`src/rtl/rom_loader_pkg.sv`:
```
// rom_loader_pkg: shared types and constants for the boot-time ROM loader.
//   state_e            - loader FSM states (FETCH, WRITE, DONE)
//   DEFAULT_WORD_BYTES - default number of ROM bytes packed per RAM word
//   lane_width()       - lane index width for a given word size, minimum 1 bit
//   LANE_W             - lane index width for the default word size
package rom_loader_pkg;

  typedef enum logic [1:0] {
    ST_FETCH = 2'd0,
    ST_WRITE = 2'd1,
    ST_DONE  = 2'd2
  } state_e;

  localparam int DEFAULT_WORD_BYTES = 4;

  // A one-byte word still needs a 1-bit lane counter to keep the types legal.
  function automatic int lane_width(input int word_bytes);
    return (word_bytes > 1) ? $clog2(word_bytes) : 1;
  endfunction

  localparam int LANE_W = lane_width(DEFAULT_WORD_BYTES);

endpackage

```
`src/rtl/rom_loader_word_packer.sv`:
```
// rom_loader_word_packer: assembles ROM bytes little-endian into one RAM word.
// Ports:
//   clk, rst_n  - clock, asynchronous active-low reset
//   capture     - store byte_in into the current lane and mark it enabled
//   advance     - move to the next lane after this capture
//   clear       - empty the word and restart at lane 0 (wins over capture)
//   byte_in     - ROM byte to store
//   lane_last   - current lane is the top lane of the word
//   data        - packed word, lane i in bits [8*i +: 8]
//   byte_en     - one bit per lane that holds a captured byte
module rom_loader_word_packer
  import rom_loader_pkg::*;
#(
  parameter int WORD_BYTES = DEFAULT_WORD_BYTES
) (
  input  logic                    clk,
  input  logic                    rst_n,
  input  logic                    capture,
  input  logic                    advance,
  input  logic                    clear,
  input  logic [7:0]              byte_in,
  output logic                    lane_last,
  output logic [8*WORD_BYTES-1:0] data,
  output logic [WORD_BYTES-1:0]   byte_en
);

  localparam int LANE_W_LOCAL = lane_width(WORD_BYTES);

  logic [LANE_W_LOCAL-1:0] lane_q, lane_d;
  logic [8*WORD_BYTES-1:0] buf_q, buf_d;
  logic [WORD_BYTES-1:0]   be_q, be_d;

  assign lane_last = (lane_q == LANE_W_LOCAL'(WORD_BYTES - 1));
  assign data      = buf_q;
  assign byte_en   = be_q;

  always_comb begin
    lane_d = lane_q;
    buf_d  = buf_q;
    be_d   = be_q;
    if (clear) begin
      lane_d = '0;
      buf_d  = '0;
      be_d   = '0;
    end else if (capture) begin
      // Lane decode by comparison keeps the 1-byte configuration index-safe.
      for (int i = 0; i < WORD_BYTES; i++) begin
        if (lane_q == LANE_W_LOCAL'(i)) begin
          buf_d[i*8 +: 8] = byte_in;
          be_d[i]         = 1'b1;
        end
      end
      if (advance) begin
        lane_d = lane_q + LANE_W_LOCAL'(1);
      end
    end
  end

  always_ff @(posedge clk or negedge rst_n) begin
    if (!rst_n) begin
      lane_q <= '0;
      buf_q  <= '0;
      be_q   <= '0;
    end else begin
      lane_q <= lane_d;
      buf_q  <= buf_d;
      be_q   <= be_d;
    end
  end

endmodule

```
`src/rtl/rom_loader.sv`:
```
// rom_loader: copies the program ROM into main RAM after reset, then releases
// the CPU. ROM bytes are read one per cycle from address 0, packed into
// WORD_BYTES-wide words and written over a valid/ready port.
// Ports:
//   clk, rst_n          - clock, asynchronous active-low reset
//   rom_address         - byte address presented to the ROM
//   rom_byte, rom_done  - combinational ROM data and last-byte flag
//   mem_valid/mem_ready - RAM write handshake
//   mem_addr            - RAM byte address of the word (WORD_BYTES aligned)
//   mem_wdata           - packed word, lane i = ROM byte word_index*WORD_BYTES+i
//   mem_byte_en         - lanes carrying real ROM bytes
//   cpu_reset_n         - CPU reset, released once the load is complete
//   load_done           - sticky completion flag
//   load_error          - sticky: MAX_BYTES reached without rom_done
module rom_loader
  import rom_loader_pkg::*;
#(
  parameter int                        WORD_BYTES     = DEFAULT_WORD_BYTES,
  parameter int                        MEM_ADDR_WIDTH = 32,
  parameter logic [MEM_ADDR_WIDTH-1:0] MEM_BASE       = '0,
  parameter int                        MAX_BYTES      = 65536
) (
  input  logic                      clk,
  input  logic                      rst_n,
  output logic [31:0]               rom_address,
  input  logic [7:0]                rom_byte,
  input  logic                      rom_done,
  output logic                      mem_valid,
  input  logic                      mem_ready,
  output logic [MEM_ADDR_WIDTH-1:0] mem_addr,
  output logic [8*WORD_BYTES-1:0]   mem_wdata,
  output logic [WORD_BYTES-1:0]     mem_byte_en,
  output logic                      cpu_reset_n,
  output logic                      load_done,
  output logic                      load_error
);

  localparam logic [31:0]               GUARD_ADDR = 32'(MAX_BYTES - 1);
  localparam logic [MEM_ADDR_WIDTH-1:0] ADDR_STEP  = MEM_ADDR_WIDTH'(WORD_BYTES);

  state_e                    state_q, state_d;
  logic [31:0]               rom_address_q, rom_address_d;
  logic                      mem_valid_q, mem_valid_d;
  logic [MEM_ADDR_WIDTH-1:0] mem_addr_q, mem_addr_d;
  logic                      last_q, last_d;
  logic                      load_done_q, load_done_d;
  logic                      load_error_q, load_error_d;
  logic                      cpu_reset_n_q, cpu_reset_n_d;

  logic guard_hit;
  logic fetch_last;
  logic word_end;
  logic handshake;
  logic pk_capture;
  logic pk_advance;
  logic pk_clear;
  logic pk_lane_last;

  assign guard_hit  = (rom_address_q == GUARD_ADDR);
  assign fetch_last = rom_done | guard_hit;
  assign word_end   = fetch_last | pk_lane_last;
  // mem_valid is high for the whole of WRITE, so ready alone completes it.
  assign handshake  = (state_q == ST_WRITE) && mem_ready;

  assign pk_capture = (state_q == ST_FETCH);
  assign pk_advance = pk_capture && !word_end;
  assign pk_clear   = handshake && !last_q;

  rom_loader_word_packer #(
    .WORD_BYTES(WORD_BYTES)
  ) u_packer (
    .clk      (clk),
    .rst_n    (rst_n),
    .capture  (pk_capture),
    .advance  (pk_advance),
    .clear    (pk_clear),
    .byte_in  (rom_byte),
    .lane_last(pk_lane_last),
    .data     (mem_wdata),
    .byte_en  (mem_byte_en)
  );

  // State register
  always_ff @(posedge clk or negedge rst_n) begin
    if (!rst_n) begin
      state_q <= ST_FETCH;
    end else begin
      state_q <= state_d;
    end
  end

  // Next-state logic
  always_comb begin
    state_d = state_q;
    case (state_q)
      ST_FETCH: if (word_end)  state_d = ST_WRITE;
      ST_WRITE: if (mem_ready) state_d = last_q ? ST_DONE : ST_FETCH;
      ST_DONE:  state_d = ST_DONE;
      default:  state_d = ST_FETCH;
    endcase
  end

  // Output and address logic
  always_comb begin
    rom_address_d = rom_address_q;
    mem_valid_d   = mem_valid_q;
    mem_addr_d    = mem_addr_q;
    last_d        = last_q;
    load_done_d   = load_done_q;
    load_error_d  = load_error_q;
    cpu_reset_n_d = cpu_reset_n_q;
    case (state_q)
      ST_FETCH: begin
        last_d = fetch_last;
        if (word_end) begin
          mem_valid_d = 1'b1;
          // Running into the guard without the ROM's own end marker is an error.
          if (guard_hit && !rom_done) begin
            load_error_d = 1'b1;
          end
        end else begin
          rom_address_d = rom_address_q + 32'd1;
        end
      end
      ST_WRITE: begin
        if (mem_ready) begin
          mem_valid_d = 1'b0;
          if (!last_q) begin
            rom_address_d = rom_address_q + 32'd1;
            mem_addr_d    = mem_addr_q + ADDR_STEP;
          end
        end
      end
      default: ;
    endcase
    // Registered so both flags are high in the very first DONE cycle.
    if (state_d == ST_DONE) begin
      load_done_d   = 1'b1;
      cpu_reset_n_d = 1'b1;
    end
  end

  always_ff @(posedge clk or negedge rst_n) begin
    if (!rst_n) begin
      rom_address_q <= '0;
      mem_valid_q   <= 1'b0;
      mem_addr_q    <= MEM_BASE;
      last_q        <= 1'b0;
      load_done_q   <= 1'b0;
      load_error_q  <= 1'b0;
      cpu_reset_n_q <= 1'b0;
    end else begin
      rom_address_q <= rom_address_d;
      mem_valid_q   <= mem_valid_d;
      mem_addr_q    <= mem_addr_d;
      last_q        <= last_d;
      load_done_q   <= load_done_d;
      load_error_q  <= load_error_d;
      cpu_reset_n_q <= cpu_reset_n_d;
    end
  end

  assign rom_address = rom_address_q;
  assign mem_valid   = mem_valid_q;
  assign mem_addr    = mem_addr_q;
  assign load_done   = load_done_q;
  assign load_error  = load_error_q;
  assign cpu_reset_n = cpu_reset_n_q;

endmodule

```
`config.mk`:
```
export PLATFORM = ihp-sg13g2
export DESIGN_NAME = rom_loader
export DESIGN_NICKNAME = d
export VERILOG_FILES = /design/src/rtl/rom_loader_pkg.sv /design/src/rtl/rom_loader_word_packer.sv /design/src/rtl/rom_loader.sv
export SDC_FILE = /design/constraint.sdc
export NUM_CORES = 1
export LEC_CHECK = 0
export BUFFER_PORTS_ARGS = -buffer_cell sg13g2_buf_2
export CAP_MARGIN = 40
export CORE_MARGIN = 20
export CORE_UTILIZATION = 55
export DETAILED_ROUTE_END_ITERATION = 16
export PLACE_DENSITY = 0.91
export SLEW_MARGIN = 20
export SYNTH_ARGS = -nofsm -noshare
export SYNTH_HDL_FRONTEND = slang
export SYNTH_HIERARCHICAL = 1
export SYNTH_SLANG_ARGS = --single-unit
export TNS_END_PERCENT = 5
```
`constraint.sdc`:
```
create_clock -name clk -period 1.9 [get_ports clk]
set_input_delay 0.095 -clock clk [delete_from_list [all_inputs] [get_ports clk]]
set_output_delay 0.095 -clock clk [all_outputs]
set_load 0.02 [all_outputs]
```
=== After elaboration in Yosys (flattened, before gate mapping) ===
Index checks and enable logic that the tools add are counted.

* $mul: 0
* Div/mod/pow operators: 0
* Muxes and demuxes: 26
* Order comparisons: 0
* Add/sub/neg operators: 3
* Shifts and indexed selects: 0
* Bitwise logic cells: 3
* Reduce and logical (&&, ||, !) cells: 25
* Equality and inequality tests: 11

{| class="wikitable"
|+ Operator list
! kind !! count
|-
| 32-bit two-way mux || 5
|-
| 32-bit one-hot mux with 2 select lines || 1
|-
| 32-bit by 1-bit adder with 32-bit output (second input constant) || 1
|-
| 32-bit by 3-bit adder with 32-bit output (second input constant) || 1
|-
| 32-bit by 16-bit equality test with 1-bit output (second input constant) || 1
|-
| 8-bit two-way mux || 4
|-
| 2-bit nonzero test || 7
|-
| 2-bit two-way mux || 6
|-
| 2-bit AND reduction || 5
|-
| 3-bit AND reduction || 3
|-
| 2-bit equality test (second input constant) || 4
|-
| 4-bit two-way mux || 2
|-
| 2-bit != test (second input constant) || 4
|-
| 1-bit two-way mux || 6
|-
| 2-bit one-hot mux with 3 select lines || 1
|-
| 2-bit by 1-bit equality test with 1-bit output (second input constant) || 2
|-
| 1-bit logical AND || 4
|-
| 2-bit zero test || 2
|-
| 4-bit AND reduction || 1
|-
| 1-bit zero test || 3
|-
| 2-bit by 1-bit adder with 2-bit output (second input constant) || 1
|-
| 1-bit bitwise OR || 2
|-
| 1-bit one-hot mux with 2 select lines || 1
|-
| 1-bit inverter || 1
|}

* Input bits: 12
* Word-level logic and storage cells: 84
* Bits in latches: 0
* Memories kept: 0
* Flip-flop bits (word level): 108
* Output and inout port bits: 104
* Bits in read-only memories: 0
* Bits in writable memories: 0

=== Depth between registers and ports, before layout ===
Gate-level depths: netlist (run 1).

* Depth after elaboration: 8
* Gate-level depth with buffers: 10
* Gate-level depth less buffers: 8

=== Modules after synthesis ===
The synthesis (run 1) kept the hierarchy.

{| class="wikitable"
|+ By module, submodules not included
! module !! instances !! sequential area each (µm²) !! cells an instance !! area each (µm²)
|-
| rom_loader || 1 || 3331.2 || 306 || 5916.8
|-
| rom_loader_word_packer || 1 || 1861.6 || 151 || 3151.6
|}

=== Worst setup path after synthesis (run 1) ===
No wires, ideal clock.

* Kind: register to register
* Start: reg rom_address_q[3] (netlist: rom_address[3])
* End: reg u_packer.lane_q[1]
* Arrival time: 1358 ps
* Required time: 1780 ps
* Setup time: 120 ps
* Period minus slack after synthesis: 1477 ps
* Slack: 423 ps
* Buffers on the path: 3
* Stages on the path, launching flop included: 11
* Cells stage by stage: dfrbpq_1 > nand4_1 > or4_1 > buf_4 > o21ai_1 > buf_4 > buf_16 > inv_1 > nand3_1 > xor2_1 > nor2_1

* Word-level cells in the longest chain between the ends: 7

{| class="wikitable"
|+ RTL lines
! what !! line !! text
|-
| start, declared || rom_loader.sv:42 || <nowiki>logic [31:0] rom_address_q, rom_address_d;</nowiki>
|-
| start signal, assigned || rom_loader.sv:153 || <nowiki>rom_address_q <= rom_address_d;</nowiki>
|-
| 32-bit by 16-bit equality test with 1-bit output || rom_loader.sv:59 || <nowiki>assign guard_hit = (rom_address_q == GUARD_ADDR);</nowiki>
|-
| 1-bit bitwise OR || rom_loader.sv:60 || <nowiki>assign fetch_last = rom_done | guard_hit;</nowiki>
|-
| 1-bit bitwise OR || rom_loader.sv:61 || <nowiki>assign word_end = fetch_last | pk_lane_last;</nowiki>
|-
| 1-bit zero test || rom_loader.sv:66 || <nowiki>assign pk_advance = pk_capture && !word_end;</nowiki>
|-
| 1-bit logical AND || rom_loader.sv:66 ||
|-
| net pk_advance || rom_loader.sv:55 || <nowiki>logic pk_advance;</nowiki>
|-
| 2-bit nonzero test (no source line) || -- ||
|-
| 2-bit AND reduction (no source line) || -- ||
|-
| end signal, assigned || rom_loader_word_packer.sv:65 || <nowiki>lane_q <= lane_d;</nowiki>
|-
| end, declared || rom_loader_word_packer.sv:29 || <nowiki>logic [LANE_W_LOCAL-1:0] lane_q, lane_d;</nowiki>
|}

The timed path passes the listed nets, and every way through them passes these cells.
A chain may end at the register's enable or synchronous reset.

=== Final worst setup path (run 1) ===
* Start: reg rom_address_q[16] (netlist: rom_address[16])
* End: reg rom_address_q[2] (netlist: rom_address[2])

* Word-level cells in the longest chain between the ends: 5

{| class="wikitable"
|+ RTL lines
! what !! line
|-
| 32-bit by 16-bit equality test with 1-bit output || rom_loader.sv:59
|-
| 1-bit bitwise OR || rom_loader.sv:60
|-
| 1-bit bitwise OR || rom_loader.sv:61
|-
| 2-bit != test (no source line) || --
|-
| 4-bit AND reduction (no source line) || --
|}

Every way passes these cells.

==> impl_metrics.ini, run 1 <==
[detailed_routing]
route.detailed.drc = 0
drtAntennaViolNets = 0
route.metal4.wl_um = 324
wl_metal2_um = 9649
drt-initial-drc-count = 222
wirelength_um = 17260
wl_per_cell_um = 27.52
viasPerCell = 5.997
num_vias = 3760
route.metal3.wl_um = 7278
dr.pass1.iters = 4

[floorplan]
tap_cells = 0
die_width_um = 168.4
core_mm2 = 0.01599
die-area_mm2 = 0.02836
ioPinCount = 116
start_util = 0.5672
die_h_um = 168.4
num_rows = 33

[timing]
holdWs_ns = 0.02459
fmax_mhz = 600.2
layout_min_cycle_time_ns = 1.666
slew_headroom = 0.8525
period_share = 0.8769
final_hold_viol_count = 0
tightest_slew_ns = 0.3698
tns_ns = 0
setup_violations = 0
clock_skew_ns = 0.003531
drv_fanout = 1
final_max_slew_viol_count = 0
rsz0062_at_grt = no

[power_and_ir_drop]
total_leakage_power_nw = 401.5
p_total_mw = 6.632
vdd_drop_max_uv = 8277
p_per_area_mw_per_mm2 = 621.1

[place]
dp_cells = 591
port_buffers = 113
gp_congestion = 0.5398
dpl.hpwl_um = 13480

[grt]
grt_pass1_wl_um = 26690
overflow = 0
grt_antenna_before_repair = 0
grt_max_degree = 17
grt_use_total = 0.08265
grt_pass1_vias = 3907

[clock_network]
cts-root-buf = buf_4
cts_sinks = 106
clk_transition_reported_paths_ns = 0.04
htree_levels = 4
cts-resized-gates = 0
clk_latency_ns = 0.34
cts_tree = built
cts_buffer_depth = 2
cts_buffers = 17

[synth]
syn_area_per_cell_um2 = 19.84
ys_seq_area_frac = 0.5726
synth_warnings = 4
ys_seq_elements = 106
yosysUniqueCellTypes = 36
syn_area_mm2 = 0.009068
syn_inst = 457

[job]
max_cap_violations = 0

[critical_path]
required_ns = 2.12
worstSetupStartpoint = rom_address[16]
cp-start-kind = register
critPathArrivalTime_ns = 1.88
crit_type = register to register
worst-path-max-fanout = 8
r2r-start = rom_address[16]
end_kind = register

[final_layout]
final-seq-area_mm2 = 0.005193
fillers = 757
fin_cells = 627
area_delta_synth_final_pct = 17.75
n_antenna_cell = 0
layout-drive-gt1-share = 0.2440
fin_nets = 635
final_util = 0.6679
multiInputGateArea_mm2 = 0.003378

[run_status]
violations = fanout limit
status = complete, but fails checks

[min_path]
hold_class = input port to register
min_from = mem_ready
-- flip-flops by register name (all words and copies together), names as in the netlist --
name / cells
state_q: 2
mem_valid: 1
last_q: 1
cpu_reset_n: 1
u_packer/byte_en: 4
mem_addr: 30
u_packer/data: 32
u_packer/lane_q: 2
load_error: 1
rom_address: 32
-- cells by family (layout without fill, tap and decap cells) --
family | after synthesis | after routing | share of synthesized area
AOI/OAI and AO/OA | 53 | 53 | 0.05882
other | 1 | 2 | 0.0008003
and+or+nand+nor | 179 | 179 | 0.1969
muxes | 8 | 8 | 0.01601
buffers and inverters | 47 | 216 | 0.05402
xor gates and xnor gates | 63 | 63 | 0.1008
DFF | 106 | 106 | 0.5726
-- worst max-delay path: stages, from the launching register on --
cell and delay (ns):
dfrbpq_1 0.24, nor4_1 0.17, nand4_1 0.32, o21ai_1 0.40, buf_2 0.24, a21oi_2 0.08
xor2_1 0.10
-- cell type report --
cell class / instances / share of cell area
Sequential cell: 106 / 0.4863
Multi-Input combinational cell: 303 / 0.3164
Timing Repair Buffer: 169 / 0.1439
Clock buffer: 17 / 0.03670
Inverter: 24 / 0.01223
Clock inverter: 6 / 0.003059
Tie cell: 2 / 0.001359
-- metrics by stage --
| step | instance area (µm²) | worst slack, ns |
|---|---|---|
| after floorplan | 9076 | 0.4229 |
| after global placement | 10060 | 0.3068 |
| after detailed placement | 10060 | 0.2414 |
| after CTS | 10650 | 0.1531 |
| after global routing | 10680 | 0.06852 |
| final | 10680 | 0.2339 |
-- power breakdown --
group	internal [mW]	switching, mW	total [mW]
Sequential	3.67	0.248	3.91
Clock	0.645	0.523	1.17
Combinational	0.669	0.879	1.55
-- Yosys cell counts --
library cell | instances | area [µm²]
nor4_2 | 2 | 43.55
a21oi_1 | 12 | 108.9
buf_8 | 3 | 70.76
buf_16 | 2 | 90.72
nand2_1 | 22 | 159.7
nand2b_2 | 1 | 14.52
nor2b_2 | 1 | 12.70
nor3_1 | 15 | 136.1
inv_1 | 24 | 130.6
xnor2_1 | 29 | 420.9
tielo | 1 | 7.258
or2_1 | 1 | 9.072
xor2_1 | 34 | 493.5
nor2_1 | 17 | 123.4
and2_1 | 6 | 54.43
a21o_1 | 1 | 12.70
nor3_2 | 2 | 32.66
nand4_1 | 17 | 185.1
buf_4 | 8 | 116.1
and3_1 | 1 | 12.70
nand2_2 | 1 | 10.89
mux2_1 | 8 | 145.2
nor2_2 | 1 | 10.89
nor2b_1 | 17 | 154.2
nand3_1 | 24 | 217.7
and4_1 | 4 | 58.06
nand3b_1 | 26 | 330.2
or4_1 | 2 | 29.03
buf_2 | 5 | 45.36
nor4_1 | 9 | 97.98
dfrbpq_1 | 106 | 5193
a21oi_2 | 9 | 130.6
o21ai_1 | 31 | 281.2
and2_2 | 1 | 10.89
nand2b_1 | 9 | 81.65
buf_1 | 5 | 36.29
-- cells in the final DEF (no fill, tap or decap), drive strengths merged --
master and count:
a21o 1, a21oi 21, and2 7, and3 1
and4 4, buf 176, dfrbpq 106, dlygate4sd3 10
inv 30, mux2 8, nand2 23, nand2b 10
nand3 24, nand3b 26, nand4 17, nor2 18
nor2b 18, nor3 17, nor4 11, o21ai 31
or2 1, or4 2, tielo 2, xnor2 29
xor2 34
-- what timing repair did --
action / CTS / global route
setup buffers: 0 / 3
hold buffers: 10 / 0
setup endpoints to repair: 0 / 1
hold endpoints to repair: 27 / 0
-- per-layer routing --
| layer | global-route usage | share of wire | vias to the layer above |
|---|---|---|---|
| Metal5 | 0 | 0.00017 | - |
| Metal4 | 0 | 0.019 | 2 |
| Metal3 | 0.1214 | 0.42 | 71 |
| Metal2 | 0.2213 | 0.56 | 1711 |
| Metal1 | - | - | 1976 |
-- worst paths after layout --
path,depth (start not counted),to,slack [ns]
setup / recovery,6,rom_address[2],0.23
hold / removal,3,state_q[0],0.02
setup reg to reg,6,rom_address[2],0.23
hold reg to reg,1,mem_addr[31],0.28
max in group asynchronous,5,u_packer/data[3],0.95
min in group asynchronous,2,rom_address[10],0.37
Power figures use the tool's default switching activity.
==> inputs of run 2 (changes only) <==
--- a/config.mk
+++ b/config.mk
@@ -11,6 +11,7 @@
 export CORE_UTILIZATION = 55
 export DETAILED_ROUTE_END_ITERATION = 16
 export PLACE_DENSITY = 0.91
+export SETUP_SLACK_MARGIN = 0.3
 export SLEW_MARGIN = 20
 export SYNTH_ARGS = -nofsm -noshare
 export SYNTH_HDL_FRONTEND = slang
==> impl_metrics.ini, run 2 (synthesis results as in run 1) <==
[floorplan]
tap_cells = 0
die-area_mm2 = 0.02836
core_mm2 = 0.01599
start_util = 0.5672
die_width_um = 168.4
ioPinCount = 116
die_h_um = 168.4
num_rows = 33

[grt]
grt_antenna_before_repair = 0
grt_use_total = 0.08293
grt_pass1_vias = 3929
overflow = 0
grt_max_degree = 17
grt_pass1_wl_um = 26810

[timing]
fmax_mhz = 661.1
layout_min_cycle_time_ns = 1.513
setup_violations = 0
slew_headroom = 0.8555
tns_ns = 0
clock_skew_ns = 0.003679
period_share = 0.7961
tightest_slew_ns = 0.3622
final_hold_viol_count = 0
holdWs_ns = 0.02554
drv_fanout = 1
rsz0062_at_grt = yes
final_max_slew_viol_count = 0

[place]
dp_cells = 591
port_buffers = 113
placed_cell_area_mm2 = 0.01006
gp_congestion = 0.5398
dpl.hpwl_um = 13480

[clock_network]
htree_levels = 4
cts_sinks = 106
cts_tree = built
clk_transition_reported_paths_ns = 0.04
cts_buffer_depth = 2
cts-root-buf = buf_4
clk_latency_ns = 0.34
cts_buffers = 17

[job]
max_cap_violations = 0

[power_and_ir_drop]
switching_share = 0.2490
clockPowerShare = 0.176
p_seq_frac = 0.589
p_total_mw = 6.643
combinationalPowerShare = 0.234
p_switching_mw = 1.654
total_leakage_power_nw = 401.2
vdd_drop_max_uv = 8549
p_per_area_mw_per_mm2 = 620.3
intPower_mw = 4.988

[detailed_routing]
dr.pass1.iters = 4
drt-initial-drc-count = 209
wirelength_um = 17290
drtAntennaViolNets = 0
route.detailed.drc = 0
num_vias = 3818
viasPerCell = 6.060
wl_per_cell_um = 27.45

[critical_path]
crit_slowest_cell = nor4_2
required_ns = 2.10
r2r-start = rom_address[3]
worst-r2r-setup-slack_ns = 0.39
reg2reg_depth = 6
worst-path-max-fanout = 5
worstSetupStartpoint = rom_address[3]
cp-start-kind = register
max_stage_delay_ns = 0.28
reg2reg_to = rom_address[20]
critPathArrivalTime_ns = 1.71
end_kind = register
crit_type = register to register
cp_cell_sequence = nand4_1 > buf_1 > nor4_2 > nand2_1 > nor4_1 > xor2_1

[final_layout]
layout-drive-gt1-share = 0.2460
final_cell_mix = 118 x buf_2, 106 x dfrbpq_1, 43 x buf_1, 34 x xor2_1, 31 x o21ai_1
fin_nets = 638
area_delta_synth_final_pct = 18.09
fin_cells = 630
stdcell_area_mm2 = 0.01071
final_common_cell = buf_2
n_antenna_cell = 0

[run_status]
violations = fanout limit
status = complete, but fails checks

[min_path]
hold_class = input port to register
hold_end = state_q[0]
whs_path_depth = 3
min_from = mem_ready
run 2: cell count changes in the layout (fill, tap and decap cells not counted), sizes merged:
cell | before | now
buf | 176 | 179
run 2: worst max-delay path by stage:
stage	to	slack [ns]	cells past startpoint
after floorplan	u_packer/lane_q[1]	0.42	10
final	rom_address[20]	0.39	6
after CTS	rom_address[2]	0.22	6
after global placement	rom_address[6]	0.31	6
after global routing	mem_addr[19]	0.28	5
after detailed placement	rom_address[2]	0.24	6
run 2: final cells by class:
cell class	instances	area, µm²
tie cells	2	14.52
clock buffers	17	391.9
multi-input cells	303	3386
repair buffers	172	1560
inverters	24	130.6
clock inverters	6	32.66
fillers	750	5278
flip-flops and latches	106	5193
run 2: timing repair:
item / CTS / global route
hold buffers: 10 / 0
endpoints found under the hold margin: 27 / 0
gates resized for setup: 0 / 1
pin swaps: 1 / 1
setup buffers: 3 / 3
endpoints found under the setup margin: 17 / 25
run 2: critical path, delay by kind of cell, from the launching register on:
family | cells | cell delay (ns)
flip-flops | 1 | 0.24
AND/OR/NAND/NOR | 4 | 0.83
XOR/XNOR | 1 | 0.17
buffers and inverters | 1 | 0.14
run 2: stage by stage:
| step | setup slack [ns] | utilization |
|---|---|---|
| floorplan | 0.4229 | - |
| global placement | 0.3068 | 0.6293 |
| detailed placement | 0.2414 | 0.6293 |
| CTS | 0.2232 | 0.6679 |
| global route | 0.2828 | 0.6698 |
| finish | 0.3874 | 0.6698 |
run 2: power groups by stage:
stage               Combinational [mW]  Sequential (mW)  Clock, mW
finish                            1.56             3.92       1.17
global route                      1.70             3.96       1.26
CTS                               1.56             3.92       1.19
detailed placement                1.55             3.95          0
global placement                  1.49             3.93          0
floorplan                        0.841             4.12          0
run 2: routing by layer:
layer   vias to the layer above  routed length, µm  track usage
Metal1                     1982                  -            -
Metal4                        0                325            0
Metal3                       73               7358       0.1218
Metal2                     1763               9609       0.2222
Metal5                        -                  0            0
==> inputs of run 3 (changes only) <==
--- a/config.mk
+++ b/config.mk
@@ -8,9 +8,9 @@
 export BUFFER_PORTS_ARGS = -buffer_cell sg13g2_buf_2
 export CAP_MARGIN = 40
 export CORE_MARGIN = 20
-export CORE_UTILIZATION = 55
+export CORE_UTILIZATION = 49
 export DETAILED_ROUTE_END_ITERATION = 16
-export PLACE_DENSITY = 0.91
+export PLACE_DENSITY = 0.86
 export SETUP_SLACK_MARGIN = 0.3
 export SLEW_MARGIN = 20
 export SYNTH_ARGS = -nofsm -noshare
==> constraint.sdc (replaced) <==
create_clock -name clk -period 1.2 [get_ports clk]
set_input_delay 0.06 -clock clk [delete_from_list [all_inputs] [get_ports clk]]
set_output_delay 0.06 -clock clk [all_outputs]
set_load 0.02 [all_outputs]
==> impl_metrics.ini, run 3 (synthesis results as in run 1) <==
[clock_network]
clk_transition_reported_paths_ns = 0.04
htree_levels = 4
cts-root-buf = buf_4
cts_sinks = 106
cts_buffer_depth = 2
cts_buffers = 17
clk_latency_ns = 0.34
cts_tree = built

[grt]
overflow = 0
grt_max_degree = 17
grt_pass1_vias = 4455
grt_pass1_wl_um = 30430
grt_use_total = 0.08517
grt_antenna_before_repair = 0

[min_path]
min_from = mem_ready
whs_path_depth = 4
hold_class = input port to register
hold_end = state_q[0]

[final_layout]
final_common_cell = buf_2
final_cell_mix = 138 x buf_2, 113 x buf_1, 89 x dfrbpq_1, 34 x xor2_1, 33 x buf_8
area_delta_synth_final_pct = 36.13
stdcell_area_mm2 = 0.01235
layout-drive-gt1-share = 0.3440
fin_nets = 746
n_antenna_cell = 0
fillers = 801

[power_and_ir_drop]
vdd_drop_max_uv = 11800
p_per_area_mw_per_mm2 = 913.2
total_leakage_power_nw = 451.3

[timing]
fin_ws_ns = -0.1893
rsz0062_at_grt = yes
layout_min_cycle_time_ns = 1.389
period_share = 1.158
fmax_mhz = 719.8
slew_headroom = 0.9019
final_hold_viol_count = 0
clock_skew_ns = 0.007189
holdWs_ns = 0.04342
tightest_slew_ns = 0.2461
setup_violations = 36
drv_fanout = 1
final_max_slew_viol_count = 0

[critical_path]
worst-path-max-fanout = 3
critPathArrivalTime_ns = 1.60
reg2reg_to = rom_address[23]
worst-r2r-setup-slack_ns = -0.19
r2r-start = rom_address[10]
end_kind = register
crit_type = register to register
cp-start-kind = register
reg2reg_depth = 7
required_ns = 1.41

[floorplan]
num_rows = 35
tap_cells = 0
die_h_um = 176.0
die-area_mm2 = 0.03099
ioPinCount = 116
start_util = 0.5046
core_mm2 = 0.01797
die_width_um = 176.0

[detailed_routing]
wl_per_cell_um = 26.34
route.detailed.drc = 0
drtAntennaViolNets = 0
wirelength_um = 19680
dr.pass1.iters = 4
viasPerCell = 5.714
num_vias = 4268
drt-initial-drc-count = 161

[job]
max_cap_violations = 0

[place]
placed_cell_area_mm2 = 0.01089
gp_congestion = 0.5548
port_buffers = 113
dpl.hpwl_um = 14710
post-place-ws_ns = -0.1762

[run_status]
status = complete, but fails checks
violations = fanout limit, setup timing
## run 3: cell count changes in the layout (fill, tap and decap cells not counted), sizes merged
cell,previous run,this run
buf,179,295
dlygate4sd3,10,11
## run 3: routing by layer
metal   global-route usage  routed length, µm  vias to the layer above
Metal1                   -                  -                     2215
Metal2              0.2309              11260                     1978
Metal3              0.1228               7967                       75
Metal4                   0                450                        0
Metal5                   0                  0                        -
## run 3: per-stage QoR
stage                     instances  TNS [ns]  utilization  power (mW)
after CTS                       741    -2.870       0.6783       11.28
after detailed placement        684    -2.586       0.6061       8.983
after global routing            747    -8.284       0.6869       11.70
after floorplan                 458    -2.840            -       7.881
after global placement          684   -0.7254       0.6061       8.855
final                           747    -4.399       0.6869       11.27
## run 3: area by class of cell
class                           count  area [µm²]  share of cell area
Timing Repair Buffer              280        2856              0.2313
Sequential cell                   106        5224              0.4231
Clock inverter                      6       32.66            0.002645
Multi-Input combinational cell    303        3627              0.2938
Inverter                           24       134.3             0.01088
Tie cell                            2       14.52            0.001176
Clock buffer                       26       457.2             0.03704
## run 3: worst max path at each step
stage | start | end | slack [ns] | cells after the start
final | rom_address[10] | rom_address[23] | -0.19 | 7
after global routing | rom_address[10] | rom_address[23] | -0.26 | 7
after CTS | rom_address[1] | rom_address[31] | -0.12 | 8
after detailed placement | rom_address[5] | rom_address[31] | -0.18 | 7
after global placement | rom_address[5] | rom_address[31] | -0.06 | 7
after floorplan | rom_address[2] | u_packer/lane_q[1] | -0.18 | 10
## run 3: repair_timing
item	4_1_cts	5_1_grt
hold endpoints to repair	36	0
setup buffers	14	6
setup endpoints to repair	102	109
gates cloned	0	0
pin swaps	57	16
hold buffers	11	0
gates resized for setup	73	20
## run 3: critical path: stages, from the launching register on
cell	delay, ns
dfrbpq_2	0.20
nand4_1	0.15
buf_2	0.12
or4_1	0.24
buf_2	0.11
or4_1	0.23
nor3_2	0.10
xor2_1	0.12
## run 3: report_power, final
part / switching (mW) / internal (mW)
Sequential: 0.287 / 5.83
Combinational: 1.65 / 1.54
Clock: 0.870 / 1.11
Total: 2.80 / 8.47
